===== src/rtl/multi_phase_clkgen_pkg.sv =====
// Shared constants for the multi-phase clock generator: reset divisor,
// minimum legal divisor and the lock-tracking state encoding.
package clkgen_pkg;

  localparam int DEFAULT_DIV = 4;
  localparam int MIN_DIV     = 2;

  localparam logic [0:0] LOCKING = 1'b0;
  localparam logic [0:0] LOCKED  = 1'b1;

endpackage


===== src/rtl/multi_phase_clkgen_if.sv =====
// Control/status bundle of the clock generator: divisor/offset load request
// going in, phase-offset square waves, edge pulses and status coming out.
interface multi_phase_clkgen_if #(
  parameter int NUM_PHASES = 2,
  parameter int DIV_WIDTH  = 8
);

  logic                            div_load;
  logic [DIV_WIDTH-1:0]            div_value;
  logic [NUM_PHASES*DIV_WIDTH-1:0] phase_off;
  logic [NUM_PHASES-1:0]           clk_out;
  logic [NUM_PHASES-1:0]           rise_en;
  logic [NUM_PHASES-1:0]           fall_en;
  logic [NUM_PHASES-1:0]           off_err;
  logic                            locked;

  modport master (
    output div_load, div_value, phase_off,
    input  clk_out, rise_en, fall_en, off_err, locked
  );

  modport slave (
    input  div_load, div_value, phase_off,
    output clk_out, rise_en, fall_en, off_err, locked
  );

endinterface


===== src/rtl/multi_phase_clkgen_phase_channel.sv =====
// One output channel: a toggle flop that flips when the shared counter hits
// this channel's offset, plus registered rise/fall pulses and the offset error.
module phase_channel #(
  parameter int DIV_WIDTH = 8
) (
  input  logic                 clk_i,
  input  logic                 rst_i,
  input  logic                 restart_i,
  input  logic [DIV_WIDTH-1:0] cnt_i,
  input  logic [DIV_WIDTH-1:0] off_i,
  input  logic [DIV_WIDTH-1:0] new_off_i,
  input  logic [DIV_WIDTH-1:0] new_div_i,
  output logic                 clk_o,
  output logic                 rise_o,
  output logic                 fall_o,
  output logic                 err_o
);

  logic clk_q, clk_d;
  logic rise_q, rise_d;
  logic fall_q, fall_d;
  logic err_q, err_d;
  logic toggle;

  // An out-of-range offset can never match the counter; gating on err_q
  // keeps the output parked low for the whole lifetime of that setting.
  assign toggle = !err_q && (cnt_i == off_i);

  always_comb begin
    clk_d  = clk_q ^ toggle;
    rise_d = toggle & ~clk_q;
    fall_d = toggle & clk_q;
    err_d  = err_q;
    if (restart_i) begin
      clk_d  = 1'b0;
      rise_d = 1'b0;
      fall_d = 1'b0;
      err_d  = (new_off_i >= new_div_i);
    end
  end

  always_ff @(posedge clk_i) begin
    if (rst_i) begin
      clk_q  <= 1'b0;
      rise_q <= 1'b0;
      fall_q <= 1'b0;
      err_q  <= (new_off_i >= new_div_i);
    end else begin
      clk_q  <= clk_d;
      rise_q <= rise_d;
      fall_q <= fall_d;
      err_q  <= err_d;
    end
  end

  assign clk_o  = clk_q;
  assign rise_o = rise_q;
  assign fall_o = fall_q;
  assign err_o  = err_q;

endmodule


===== src/rtl/multi_phase_clkgen.sv =====
// Multi-phase clock generator: one shared 0..D-1 counter drives NUM_PHASES
// toggle channels; divisor/offset changes are deferred to a counter wrap.
module multi_phase_clkgen #(
  parameter int NUM_PHASES  = 2,
  parameter int DIV_WIDTH   = 8,
  parameter int DEFAULT_DIV = clkgen_pkg::DEFAULT_DIV
) (
  input  logic                  clkin,
  input  logic                  RST,
  multi_phase_clkgen_if.slave   bus
);

  import clkgen_pkg::*;

  localparam int OFFW = NUM_PHASES * DIV_WIDTH;
  localparam logic [DIV_WIDTH-1:0] MIN_D = DIV_WIDTH'(MIN_DIV);
  localparam logic [DIV_WIDTH-1:0] RST_D = DIV_WIDTH'(DEFAULT_DIV);

  logic [DIV_WIDTH-1:0] cnt_q, cnt_d;
  logic [DIV_WIDTH-1:0] div_q, div_d;
  logic [OFFW-1:0]      off_q, off_d;
  logic                 pend_vld_q, pend_vld_d;
  logic [DIV_WIDTH-1:0] pend_div_q, pend_div_d;
  logic [OFFW-1:0]      pend_off_q, pend_off_d;
  logic [0:0]           state_q, state_d;
  logic                 wrapped_q, wrapped_d;

  logic                 wrap;
  logic                 apply;
  logic [DIV_WIDTH-1:0] load_div;
  logic [DIV_WIDTH-1:0] new_div;
  logic [OFFW-1:0]      new_off;

  logic [NUM_PHASES-1:0] clk_w, rise_w, fall_w, err_w;

  assign load_div = (bus.div_value < MIN_D) ? MIN_D : bus.div_value;
  assign wrap     = (cnt_q == div_q - 1'b1);
  assign apply    = wrap && (bus.div_load || pend_vld_q);

  // A request presented in the wrap cycle itself beats an older pending one;
  // under reset the channels reload from the port offsets and the reset divisor.
  always_comb begin
    new_div = pend_div_q;
    new_off = pend_off_q;
    if (RST) begin
      new_div = RST_D;
      new_off = bus.phase_off;
    end else if (bus.div_load) begin
      new_div = load_div;
      new_off = bus.phase_off;
    end
  end

  always_comb begin
    cnt_d      = wrap ? '0 : cnt_q + 1'b1;
    div_d      = div_q;
    off_d      = off_q;
    pend_vld_d = pend_vld_q;
    pend_div_d = pend_div_q;
    pend_off_d = pend_off_q;
    state_d    = state_q;
    wrapped_d  = wrapped_q;
    if (apply) begin
      div_d      = new_div;
      off_d      = new_off;
      pend_vld_d = 1'b0;
      state_d    = LOCKING;
      wrapped_d  = 1'b0;
    end else begin
      if (bus.div_load) begin
        pend_vld_d = 1'b1;
        pend_div_d = load_div;
        pend_off_d = bus.phase_off;
      end
      // Lock needs two complete wraps since the last apply or reset.
      if (wrap && state_q == LOCKING) begin
        if (wrapped_q) begin
          state_d   = LOCKED;
          wrapped_d = 1'b0;
        end else begin
          wrapped_d = 1'b1;
        end
      end
    end
  end

  always_ff @(posedge clkin) begin
    if (RST) begin
      cnt_q      <= '0;
      div_q      <= RST_D;
      off_q      <= bus.phase_off;
      pend_vld_q <= 1'b0;
      pend_div_q <= '0;
      pend_off_q <= '0;
      state_q    <= LOCKING;
      wrapped_q  <= 1'b0;
    end else begin
      cnt_q      <= cnt_d;
      div_q      <= div_d;
      off_q      <= off_d;
      pend_vld_q <= pend_vld_d;
      pend_div_q <= pend_div_d;
      pend_off_q <= pend_off_d;
      state_q    <= state_d;
      wrapped_q  <= wrapped_d;
    end
  end

  for (genvar k = 0; k < NUM_PHASES; k++) begin : g_chan
    phase_channel #(
      .DIV_WIDTH (DIV_WIDTH)
    ) u_chan (
      .clk_i     (clkin),
      .rst_i     (RST),
      .restart_i (apply),
      .cnt_i     (cnt_q),
      .off_i     (off_q[k*DIV_WIDTH +: DIV_WIDTH]),
      .new_off_i (new_off[k*DIV_WIDTH +: DIV_WIDTH]),
      .new_div_i (new_div),
      .clk_o     (clk_w[k]),
      .rise_o    (rise_w[k]),
      .fall_o    (fall_w[k]),
      .err_o     (err_w[k])
    );
  end

  assign bus.clk_out = clk_w;
  assign bus.rise_en = rise_w;
  assign bus.fall_en = fall_w;
  assign bus.off_err = err_w;
  assign bus.locked  = (state_q == LOCKED);

endmodule


===== src/flat_wrapper.sv =====
// flat-port wrapper written by rule: the top's interface ports become plain ports
module multi_phase_clkgen_flat import clkgen_pkg::*;
#(
  parameter int NUM_PHASES  = 2,
  parameter int DIV_WIDTH   = 8,
  parameter int DEFAULT_DIV = clkgen_pkg::DEFAULT_DIV
)
  (clkin, RST, bus_div_load, bus_div_value, bus_phase_off, bus_clk_out, bus_rise_en, bus_fall_en, bus_off_err, bus_locked);
  multi_phase_clkgen_if #(.NUM_PHASES(NUM_PHASES), .DIV_WIDTH(DIV_WIDTH)) bus_i ();
  input  logic clkin;
  input  logic RST;
  input wire logic [$bits(bus_i.div_load)-1:0] bus_div_load;
  input wire logic [$bits(bus_i.div_value)-1:0] bus_div_value;
  input wire logic [$bits(bus_i.phase_off)-1:0] bus_phase_off;
  output wire logic [$bits(bus_i.clk_out)-1:0] bus_clk_out;
  output wire logic [$bits(bus_i.rise_en)-1:0] bus_rise_en;
  output wire logic [$bits(bus_i.fall_en)-1:0] bus_fall_en;
  output wire logic [$bits(bus_i.off_err)-1:0] bus_off_err;
  output wire logic [$bits(bus_i.locked)-1:0] bus_locked;
  assign bus_i.div_load = bus_div_load;
  assign bus_i.div_value = bus_div_value;
  assign bus_i.phase_off = bus_phase_off;
  assign bus_clk_out = bus_i.clk_out;
  assign bus_rise_en = bus_i.rise_en;
  assign bus_fall_en = bus_i.fall_en;
  assign bus_off_err = bus_i.off_err;
  assign bus_locked = bus_i.locked;
  multi_phase_clkgen #(.NUM_PHASES(NUM_PHASES), .DIV_WIDTH(DIV_WIDTH), .DEFAULT_DIV(DEFAULT_DIV)) u_core (.clkin(clkin), .RST(RST), .bus(bus_i));
endmodule

===== config.mk =====
export PLATFORM = asap7
export DESIGN_NAME = multi_phase_clkgen_flat
export DESIGN_NICKNAME = d
export VERILOG_FILES = /design/src/rtl/multi_phase_clkgen_pkg.sv /design/src/rtl/multi_phase_clkgen_if.sv /design/src/rtl/multi_phase_clkgen_phase_channel.sv /design/src/rtl/multi_phase_clkgen.sv /design/src/flat_wrapper.sv
export SDC_FILE = /design/constraint.sdc
export NUM_CORES = 1
export LEC_CHECK = 0
export BUFFER_PORTS_ARGS = -buffer_cell BUFx2_ASAP7_75t_R
export CORE_MARGIN = 0.5
export CORE_UTILIZATION = 60
export CORNER = TC
export CTS_BUF_LIST = BUFx16f_ASAP7_75t_R
export DETAILED_ROUTE_END_ITERATION = 6
export PLACE_DENSITY = 0.81
export SLEW_MARGIN = 10
export SYNTH_ARGS = -nofsm -noshare
export SYNTH_HDL_FRONTEND = slang
export SYNTH_SLANG_ARGS = --single-unit

===== constraint.sdc =====
# times in ps, capacitances in fF
create_clock -name clkin -period 460 [get_ports clkin]
set_clock_uncertainty 15 [all_clocks]
set_input_delay 69 -clock clkin [delete_from_list [all_inputs] [get_ports clkin]]
set_output_delay 69 -clock clkin [all_outputs]
set_load 1 [all_outputs]

* Word-level counts from Yosys, hierarchy flattened *
Index checks and enable logic that the tools add are counted.

word-level totals
  register bits after elaboration = 67
  bits in latches = 0
  bits in writable memories = 0
  bits in read-only memories = 0
  input port bits = 27
  output and inout port bits = 9
  logic and storage cells = 56
  memories = 0

operators by class
  $add $sub $neg = 2
  multipliers = 0
  divide/modulo/power cells = 0
  magnitude comparators = 3
  equal/unequal tests = 3
  shift-type cells = 0
  mux-type cells = 12
  bitwise logic cells = 9
  reduce and logical (&&, ||, !) cells = 11

operators with widths
  cell                                                        count
  2-to-1 mux 16 bit                                           4
  == test 8 bit                                               3
  2-to-1 mux 8 bit                                            3
  greater-or-equal comparator 8 bit                           2
  adder 8 x 1 -> 8 bit, second input constant                 1
  less-than comparator 8 x 2 -> 1 bit, second input constant  1
  subtractor 8 x 1 -> 8 bit, second input constant            1
  2-to-1 mux 1 bit                                            5
  AND 1 bit                                                   4
  logical AND 1 bit                                           4
  OR reduction 2 bit                                          2
  inverter 1 bit                                              3
  logical NOT 1 bit                                           2
  AND reduction 2 bit                                         1
  nonzero test 2 bit                                          1
  bitwise XOR 1 bit                                           2
  logical OR 1 bit                                            1

* Logic depth before layout (Yosys ltp) *
Gate-level depths: netlist of run 1.

  word-level depth = 7
  gate-level depth with buffers = 9
  depth with buffers taken out = 6

* By module *
A second synthesis of run 1 with hierarchy kept.

unflattened totals
  cell total of the unflattened synthesis = 464
  area total of the unflattened synthesis = 56.949 µm²

by module, submodules not included
  module              instances  cells each  area an instance (µm²)
  multi_phase_clkgen  1          352         44.177
  phase_channel       2          56          6.386

* Worst setup path before layout of run 1 *
Ideal clock, no wire load.

  path kind = input -> register
  start point = in bus_div_load
  end point = reg u_core.g_chan[0].u_chan.err_q
  setup time = 19.7 ps
  data arrival time = 298.0 ps
  data required time = 425.3 ps
  slack = 127.3 ps
  stages on the path = 8
  path buffers = 2
  path through = BUFx2 -> NOR2x1 -> BUFx2 -> AO32x1 -> OA211x2 -> OAI21x1 -> AND5x1 -> OA31x2

between the ends
  word-level cells in the longest chain between the ends = 5
  elaborated cells between the ends (all ways) = 10
  classes of those cells = 1 x order compare; 6 x mux; 3 x reduce/logical

RTL lines
  item                                                          line                                                                            text
  start, declared                                               flat_wrapper.sv:12                                                              input wire logic [$bits(bus_i.div_load)-1:0] bus_div_load;
  2-to-1 mux 16 bit / 2-to-1 mux 8 bit (equally long branches)  --
  2-to-1 mux 16 bit / 2-to-1 mux 8 bit (equally long branches)  multi_phase_clkgen.sv:45                                                        if (RST) begin
  greater-or-equal comparator 8 bit                             multi_phase_clkgen_phase_channel.sv:38, multi_phase_clkgen_phase_channel.sv:47
  2-to-1 mux 1 bit                                              multi_phase_clkgen_phase_channel.sv:34                                          if (restart_i) begin
  2-to-1 mux 1 bit                                              multi_phase_clkgen_phase_channel.sv:43                                          if (rst_i) begin
  end signal, assigned                                          multi_phase_clkgen_phase_channel.sv:47                                          err_q <= (new_off_i >= new_div_i);
  end signal, assigned                                          multi_phase_clkgen_phase_channel.sv:52                                          err_q <= err_d;
  end, declared                                                 multi_phase_clkgen_phase_channel.sv:22                                          logic err_q, err_d;

Parallel ways exist; a longest one is shown, timed or not. The select of a mux whose other input is x is not followed.
A chain may end at the register's enable or synchronous reset.

* Worst setup path in the final report of run 1 *
  start point = reg u_core.div_q[0]
  end point = reg u_core.div_q[2]

between the ends
  word-level cells in the longest chain between the ends = 3

RTL lines
  item                       line                      text
  start, declared            multi_phase_clkgen.sv:20  logic [DIV_WIDTH-1:0] div_q, div_d;
  start signal, assigned     multi_phase_clkgen.sv:99  div_q <= div_d;
  subtractor 8 x 1 -> 8 bit  multi_phase_clkgen.sv:37  assign wrap = (cnt_q == div_q - 1'b1);
  == test 8 bit              multi_phase_clkgen.sv:37
  logical AND 1 bit          multi_phase_clkgen.sv:38  assign apply = wrap && (bus.div_load || pend_vld_q);

Every way passes these cells.

==> results of run 1 <==
## worst reg2reg max path, stage delays in order (launching register included)
cell and delay (ps):
DFFHQNx1 82, AND5x2 56, AND5x1 48, AOI21x1 16
AO211x2 46, OR3x1 84, OA22x2 50
## cell type report
cell class              count  area, um2
multi-input cells         332       36.9
fillers                   538       33.2
flip-flops and latches     67       19.5
repair buffers             45       3.48
clock buffers              10       3.21
well taps                  74       2.16
inverters                  46       2.01
clock inverters             6      0.365
## metrics by stage
stage,power (uW),std cells
after floorplan,330,490
after global placement,343,564
after detailed placement,345,564
after CTS,573,580
after global routing,586,580
final,574,580
## power breakdown
group	leakage (uW)	switching, uW	internal (uW)	total [uW]
sequential	0.0150	15.6	199	215
combinational	0.0376	64.1	63.1	127
clock	0.00545	79.7	152	232
## cells by family (layout without fill, tap and decap cells)
| group | count (synthesis) | in the layout |
|---|---|---|
| adders and majority gates | 1 | 1 |
| and+or+nand+nor | 147 | 147 |
| buffers and inverters | 91 | 107 |
| AOI/OAI and AO/OA | 158 | 158 |
| DFF | 67 | 67 |
| xor gates and xnor gates | 26 | 26 |
## flip-flops by register name (all words and copies together), names as in the netlist
signal	cells
u_core.off_q	16
u_core.pend_vld_q	1
u_core.g_chan.u_chan.err_o	2
u_core.g_chan.u_chan.clk_o	2
u_core.pend_div_q	8
u_core.g_chan.u_chan.fall_o	2
u_core.cnt_q	8
u_core.div_q	8
u_core.pend_off_q	16
u_core.bus.locked	1
u_core.wrapped_q	1
u_core.g_chan.u_chan.rise_o	2
## cell usage in the layout (no fill, tap or decap), types with 4 or more instances in the layout
cell type / n
AOI211x1: 5
AOI22x1: 7
BUFx3: 9
BUFx2: 35
OR2x2: 15
AND3x1: 29
AO21x1: 41
NOR2x1: 8
NAND2x1: 31
AO32x1: 7
INVx1: 48
OA21x2: 21
AO221x1: 5
AND5x1: 4
BUFx16f: 10
AOI21x1: 19
OAI22x1: 6
AO211x2: 4
OA211x2: 23
OR3x1: 20
AND4x1: 7
OAI21x1: 8
DFFHQNx1: 67
XOR2x2: 5
AND2x2: 22
XNOR2x2: 19
## worst max path at each step
stage               startpoint                             to  cells past startpoint
6_report       u_core.div_q[0]                u_core.div_q[2]                      6
5_1_grt        u_core.div_q[0]                u_core.div_q[2]                      6
4_1_cts        u_core.div_q[0]                u_core.div_q[2]                      6
3_5_place_dp   u_core.div_q[0]                u_core.div_q[2]                      6
3_3_place_gp   u_core.div_q[0]                u_core.div_q[2]                      6
2_1_floorplan     bus_div_load  u_core.g_chan[0].u_chan.err_o                      8
## per-layer routing
layer  wire (um)  part of all wire, %  track usage [%]
M2           466                   37             29.8
M3           662                   53             27.2
M4           105                  8.4             2.34
M5            21                  1.7             2.59
M6             0                    0                0
M7             0                    0                0
==> reports/results.tsv, run 1 <==
metric	value	unit
postPlaceCellArea	64.1	um2
ys_types	42	
cts_hold_buf	0	
yosysSeqAreaShare	31.4	%
period_needed	404	ps
worstHoldStart	bus_phase_off[1]	
synthTopCellsByArea	DFFHQNx1 31%, AO21x1 5.8%, XNOR2x2 4.9%, NAND2x1 4.4%, OA211x2 4.3%	
die_y	11.2	um
io_pins	36	
yosysTopAreaCellShare	31.4	%
p_per_area	8480	mW/mm2
synthSimpleGateAreaFrac	22.0	%
crit_slowest_cell	OR3x1	
antennaDiodeCount	0	
core	101	um2
synth-xor-area-share	6.74	%
finalSetupTns	0	ps
yosysWarnings	1	
ant_nets	0	
final_area	67.7	um2
yosysMostFrequentCell	DFFHQNx1	
finalCritPeriodShare	87.9	%
status	finished, final reports clean	
leakage	0.0581	uW
critPathMaxFanout	17	
max_freq	2.47	GHz
postCtsSetupBuffers	0	
drive_above_1_share	35.2	%
grt_pass1_vias	4239	
synthCells	490	
vias	4506	
post_cts_resize_count	0	
ff2ff_setup_slack	56	ps
fin_ws	55.9	ps
io_buffers	35	
htree_levels	3	
hold_slack	33.4	ps
clkLatencyLatePin	48	ps
drc	0	
synth_common_cells	67 x DFFHQNx1, 46 x INVx1, 41 x AO21x1, 34 x BUFx2, 31 x NAND2x1	
place_congestion	0.546	
cp.buffers_inverters	0	
clock-root-buffer	BUFx16f	
synthAdderAreaFrac	0.211	%
ys.flop_type	DFFHQNx1	
syn2layout_area_growth	8.66	%
rr_worst_depth	6	
vias_per_cell	7.77	
grt_use_total	12.8	%
finalSetupViolations	0	
netlist_area	62.3	um2
firstDrtPassIters	4	
dp_slack	60.1	ps
start_util	61.7	%
die-area	125	um2
rsz0062_at_grt	false	
max_stage_delay	82	ps
clock_tree.buffer_depth	2	
dp_hpwl	961	um
cts_num_sinks	67	
fin_util	67.1	%
nets	528	
synthArstFlopShare	0	%
crit_arrival	429	ps
r2r-start	u_core.div_q[0]	
holdPathEnd	u_core.off_q[1]	
grt_max_degree	58	
synth_compound_area_share	30.3	%
wl_per_cell	2.17	um
overflow	0	
wl	1.26	mm
cp_cell_sequence	AND5x2 -> AND5x1 -> AOI21x1 -> AO211x2 -> OR3x1 -> OA22x2	
hold_viol	0	
crit_path_end_kind	flip-flop	
timing.rr.end	u_core.div_q[2]	
vdd_drop_max	4.24	mV
crit_family	simple AND/OR/NAND/NOR gates	
path_class	flip-flop to flip-flop	
drt_iter0_drc	74	
crit_required	485	ps
numCtsBuffers	9	
startpoint_type	flip-flop	
syn-num-nets	517	
syn_area_per_cell	0.127	um2
row_count	37	
yosys.area.top_type	DFFHQNx1	
max_slew_margin	54.5	%
synth_comb_area_leader	compound AO/OA/AOI/OAI gates	
whs_path_depth	3	
path_clk_slew	10	ps
cts_tree	built	
ys_ff_latch	67	
worstMarginPinSlew	146	ps
die_w	11.2	um
grt_pass1_wl	2.03	mm
hp-class	input pin to flip-flop	
max_cap_viol_count	0	
drv_slew	0	
Note: power is estimated with default switching activity, not from simulation.
==> run 2, diff against run 1 <==
Settings changed: CORE_UTILIZATION 60 to 50, PLACE_DENSITY 0.81 to 0.7.
==> reports/results.tsv, run 2 (synthesized netlist as in run 1, its figures left out) <==
metric	value	unit	change
startpoint_type	flip-flop		
drv_slew	0		unchanged
antennaDiodeCount	0		unchanged
finalSetupTns	0	ps	unchanged
p_sw_share	28.5	%	+0.69 points
share_comb_of_total_power	22.8	%	+0.6 points
fin_util	55.2	%	-12 points
p_sw	159	uW	about the same
die_w	12.2	um	+8.7%
htree_levels	3		unchanged
postCtsSetupBuffers	0		unchanged
p_seq_share	38.4	%	+1.0 points
path_class	flip-flop to flip-flop		
nets	529		+0.19%
start_util	50.8	%	-11 points
cts_hold_buf	0		unchanged
wl	1.30	mm	+3.6%
route.m4.wl	106	um	+0.95%
grt_pass1_vias	4075		-3.9%
crit_required	479	ps	-6 ps
vdd_drop_max	4.91	mV	+16%
dp_hpwl	980	um	+1.9%
cts_tree	built		
path_clk_slew	11	ps	about the same
io_pins	36		unchanged
overflow	0		unchanged
p_per_area	8270	mW/mm2	-2.4%
final_common_cell	DFFHQNx1		
crit_arrival	416	ps	-13 ps
drive_above_1_share	35.5	%	+0.33 points
place_congestion	0.565		+3.3%
dp_slack	62.8	ps	+2.72 ps
grt_pass1_wl	2.07	mm	+1.8%
io_buffers	35		unchanged
critPathMaxFanout	21		+4
cts_num_sinks	67		unchanged
drc	0		unchanged
leakage	0.0577	uW	-0.63%
drt_iter0_drc	131		+77%
clkLatencyLatePin	48	ps	about the same
max_slew_margin	59.2	%	+4.7 points
core	123	um2	+21%
die_y	12.2	um	+8.7%
ant_nets	0		unchanged
fin_ws	63.3	ps	+7.43 ps
post_cts_resize_count	0		unchanged
hold_viol	0		unchanged
max_freq	2.52	GHz	+1.9%
grt_max_degree	32		-45%
wl_per_cell	2.21	um	+2.0%
worstMarginPinSlew	131	ps	-15.1 ps
firstDrtPassIters	4		unchanged
vias_per_cell	7.55		-2.8%
crit_path_end_kind	flip-flop		
clock_tree.buffer_depth	2		unchanged
finalCritPeriodShare	86.2	%	-1.6 points
clock_power_share	38.9	%	-1.5 points
finalSetupViolations	0		unchanged
rsz0062_at_grt	false		
multi_input_area	36.9	um2	unchanged
numCtsBuffers	9		unchanged
period_needed	397	ps	-7.43 ps
layout_common_cells	67 x DFFHQNx1, 47 x INVx1, 41 x AO21x1, 35 x BUFx2, 31 x NAND2x1		
clock-root-buffer	BUFx16f		
fillCellCount	662		+23%
m3_length	671	um	+1.4%
register_area	19.5	um2	unchanged
status	finished, final reports clean		
top_regs	u_core.off_q (16), u_core.pend_off_q (16)		
hp-class	input pin to flip-flop		
vias	4446		-1.3%
grt_use_total	11.0	%	-1.8 points
design_power_total	560	uW	-2.4%
row_count	41		+11%
die-area	148	um2	+18%
wl_m2	505	um	+8.4%
syn2layout_area_growth	8.69	%	about the same
max_cap_viol_count	0		unchanged
p_int	400	uW	-3.3%
==> run 2: cell count changes in the layout (fill, tap and decap cells not counted), sizes merged <==
cell and delta:
INV +1
==> run 2: area by class of cell <==
cell class / count / area share, %
sequential: 67 / 28.9
multi-input combinational: 332 / 54.5
clock inverter: 7 / 0.646
inverter: 46 / 2.97
clock buffer: 9 / 4.27
timing repair buffer: 46 / 5.19
tap: 82 / 3.53
==> run 2: final timing paths <==
| path | startpoint | endpoint | slack (ps) | cells past startpoint |
|---|---|---|---|---|
| setup / recovery | u_core.div_q[0] | u_core.div_q[2] | 63 | 7 |
| hold / removal | bus_phase_off[1] | u_core.off_q[1] | 33 | 3 |
| setup reg to reg | u_core.div_q[0] | u_core.div_q[2] | 63 | 7 |
| hold reg to reg | u_core.pend_div_q[1] | u_core.pend_div_q[1] | 38 | 1 |
==> run 2: critical path, cell delays in order, from the launching register on <==
cell and delay, ps:
DFFHQNx1 81, AND4x1 45, XNOR2x2 37, AO221x1 36, AOI211x1 51, AO21x1 32, BUFx3 45, OA22x2 36
==> run 2: power groups by stage <==
stage	Combinational (uW)	Clock, uW	Sequential (uW)
final	127	218	215
after global routing	133	224	216
after CTS	127	218	215
after detailed placement	126	0	219
after global placement	126	0	219
after floorplan	117	0	213
==> run 2: per-layer routing <==
metal	vias up	global-route usage, %	part of all wire (%)
M7	-	0	0
M6	0	0	0
M5	0	2.03	1.3
M4	29	2.93	8.1
M3	252	22.9	52
M2	2421	25.8	39
M1	1744	-	-
==> run 2: metrics by stage <==
step / cells / cell area (um2) / hold WS (ps)
global placement: 573 / 64.4 / 37.9
detailed placement: 573 / 64.4 / 37.1
finish: 589 / 67.7 / 33.1
global route: 589 / 67.7 / 33.4
CTS: 589 / 67.7 / 32.6
floorplan: 490 / 62.3 / 34.7
==> run 3, diff against run 2 <==
Settings changed: ABC_AREA set to 1, HOLD_SLACK_MARGIN set to 8.0.
==> reports/results.tsv, run 3 <==
metric	value	unit	change
syn-num-nets	655		+27%
cts_tree	built		
period_needed	397	ps	+0.105 ps
io_buffers	35		unchanged
drt_iter0_drc	94		-28%
vias_per_cell	6.51		-14%
postCtsSetupBuffers	0		unchanged
netlist_area	72.0	um2	+16%
grt_max_degree	52		+63%
yosys.area.top_type	DFFHQNx1		
ys.flop_type	DFFHQNx1		
finalCritPeriodShare	86.3	%	about the same
path_class	flip-flop to flip-flop		
max_freq	2.52	GHz	about the same
overflow	0		unchanged
wl	1.29	mm	-0.69%
antennaDiodeCount	0		unchanged
vdd_drop_max	3.22	mV	-34%
die_w	13.0	um	+6.9%
cp_cell_sequence	AND3x2 -> NOR2x1 -> NAND2x1 -> AOI21x1 -> NAND2x1 -> NOR2x1 -> NAND2x2 -> NOR2x2 -> AOI21x1 -> BUFx6f -> INVx3 -> AOI21x1		
crit_arrival	413	ps	-2 ps
grt_use_total	10.4	%	-0.67 points
ant_nets	0		unchanged
numCtsBuffers	9		unchanged
finalSetupViolations	0		unchanged
post_cts_resize_count	0		unchanged
ys_types	34		-19%
row_count	44		+7.3%
synthTopCellsByArea	DFFHQNx1 27%, NAND2x1 12%, OAI21x1 10%, NOR2x1 10%, AOI21x1 7.0%		
grt_pass1_wl	2.16	mm	+4.4%
rsz0062_at_grt	false		
crit_family	simple AND/OR/NAND/NOR gates		
clkLatencyLatePin	51	ps	+3 ps
drive_above_1_share	20.6	%	-15 points
path_clk_slew	11	ps	about the same
fillCellCount	776		+17%
start_util	50.8	%	-0.064 points
die-area	169	um2	+14%
crit_required	477	ps	-3 ps
wl_m2	523	um	+3.6%
m3_length	654	um	-2.5%
hold_viol	0		unchanged
finalSetupTns	0	ps	unchanged
top_regs	u_core.off_q (16), u_core.pend_off_q (16)		
leakage	0.0656	uW	+14%
nets	671		+27%
route.m4.wl	90	um	-15%
cts_num_sinks	67		unchanged
startpoint_type	flip-flop		
synthArstFlopShare	0	%	unchanged
yosysTopAreaCellShare	27.2	%	-4.2 points
max_stage_delay	77	ps	-4 ps
place_congestion	0.531		-6.0%
htree_levels	3		unchanged
drv_slew	0		unchanged
final_common_cell	NAND2x1		
cts_hold_buf	0		unchanged
register_area	19.5	um2	unchanged
ys_ff_latch	67		unchanged
core	142	um2	+16%
clock-root-buffer	BUFx16f		
vias	4801		+8.0%
die_y	13.0	um	+6.9%
firstDrtPassIters	3		-1
synthCells	628		+28%
crit_top_cell	AOI21x1		
postPlaceCellArea	75.0	um2	+17%
yosysMostFrequentCell	NAND2x1		
yosysWarnings	1		unchanged
hp-class	input pin to flip-flop		
io_pins	36		unchanged
clock_tree.buffer_depth	2		unchanged
final_area	78.9	um2	+17%
max_cap_viol_count	0		unchanged
syn2layout_area_growth	9.69	%	
status	finished, final reports clean		
dp_hpwl	968	um	-1.2%
synth_common_cells	98 x NAND2x1, 84 x NOR2x1, 78 x INVx1, 67 x DFFHQNx1, 64 x OAI21x1		
p_per_area	12400	mW/mm2	+50%
crit_path_end_kind	flip-flop		
worstMarginPinSlew	119	ps	-11.8 ps
crit_slowest_cell	DFFHQNx1		
multi_input_area	45.6	um2	+24%
ff2ff_setup_slack	63	ps	about the same
cp.buffers_inverters	2		+1
drc	0		unchanged
grt_pass1_vias	4632		+14%
wl_per_cell	1.75	um	-21%
layout_common_cells	98 x NAND2x1, 84 x NOR2x1, 78 x INVx1, 67 x DFFHQNx1, 64 x OAI21x1		
critPathMaxFanout	25		+19%
syn_area_per_cell	0.115	um2	-9.8%
yosysSeqAreaShare	27.2	%	-4.2 points
max_slew_margin	62.9	%	+3.7 points
run 3: power breakdown:
group | leakage, uW | internal, uW | switching (uW)
combinational | 0.0445 | 174 | 238
sequential | 0.0151 | 269 | 45.6
clock | 0.00604 | 168 | 84.9
run 3: logic make-up after synthesis:
family,Yosys count,synth area share [%]
buffers and inverters,119,9.42
flip-flops,67,27.2
XOR/XNOR,27,6.02
AND/OR/NAND/NOR,271,34.7
AO/OA/AOI/OAI,144,22.8
run 3: through the flow:
stage               std cells  setup WS, ps  hold slack, ps  util [%]  total power [uW]
floorplan                 628          99.2            52.7         -               695
global placement          721          70.3            55.6      52.9               726
detailed placement        721          67.7            55.5      52.9               730
CTS                       737          70.4            46.5      55.7               984
global route              737          47.8            49.0      55.7              1010
finish                    737          63.2            48.4      55.7               979
run 3: area by class of cell:
| cell class | instances | area share, % |
|---|---|---|
| clock inverters | 5 | 0.480 |
| flip-flops and latches | 67 | 24.8 |
| clock buffers | 11 | 4.47 |
| repair buffers | 45 | 4.78 |
| well taps | 88 | 3.25 |
| multi-input cells | 442 | 57.8 |
| inverters | 79 | 4.43 |
run 3: layer usage:
layer	up-vias	GRT usage, %	share of wire (%)
M7	-	0	0
M6	0	0	0
M5	0	2.69	1.8
M4	23	2.91	7.0
M3	193	21.3	51
M2	2571	23.2	40
M1	2014	-	-
run 3: worst paths after layout:
check	start	end	cells after the start
setup / recovery	u_core.div_q[0]	u_core.wrapped_q	12
setup reg to reg	u_core.div_q[0]	u_core.wrapped_q	12
hold reg to reg	u_core.off_q[5]	u_core.off_q[5]	3
hold / removal	bus_phase_off[8]	u_core.off_q[8]	4
run 3: worst reg2reg max path, stage delays in order (launching register included):
cell and delay, ps:
DFFHQNx1 77, AND3x2 50, NOR2x1 14, NAND2x1 14
AOI21x1 13, NAND2x1 16, NOR2x1 16, NAND2x2 19
NOR2x2 24, AOI21x1 20, BUFx6f 35, INVx3 43
AOI21x1 22
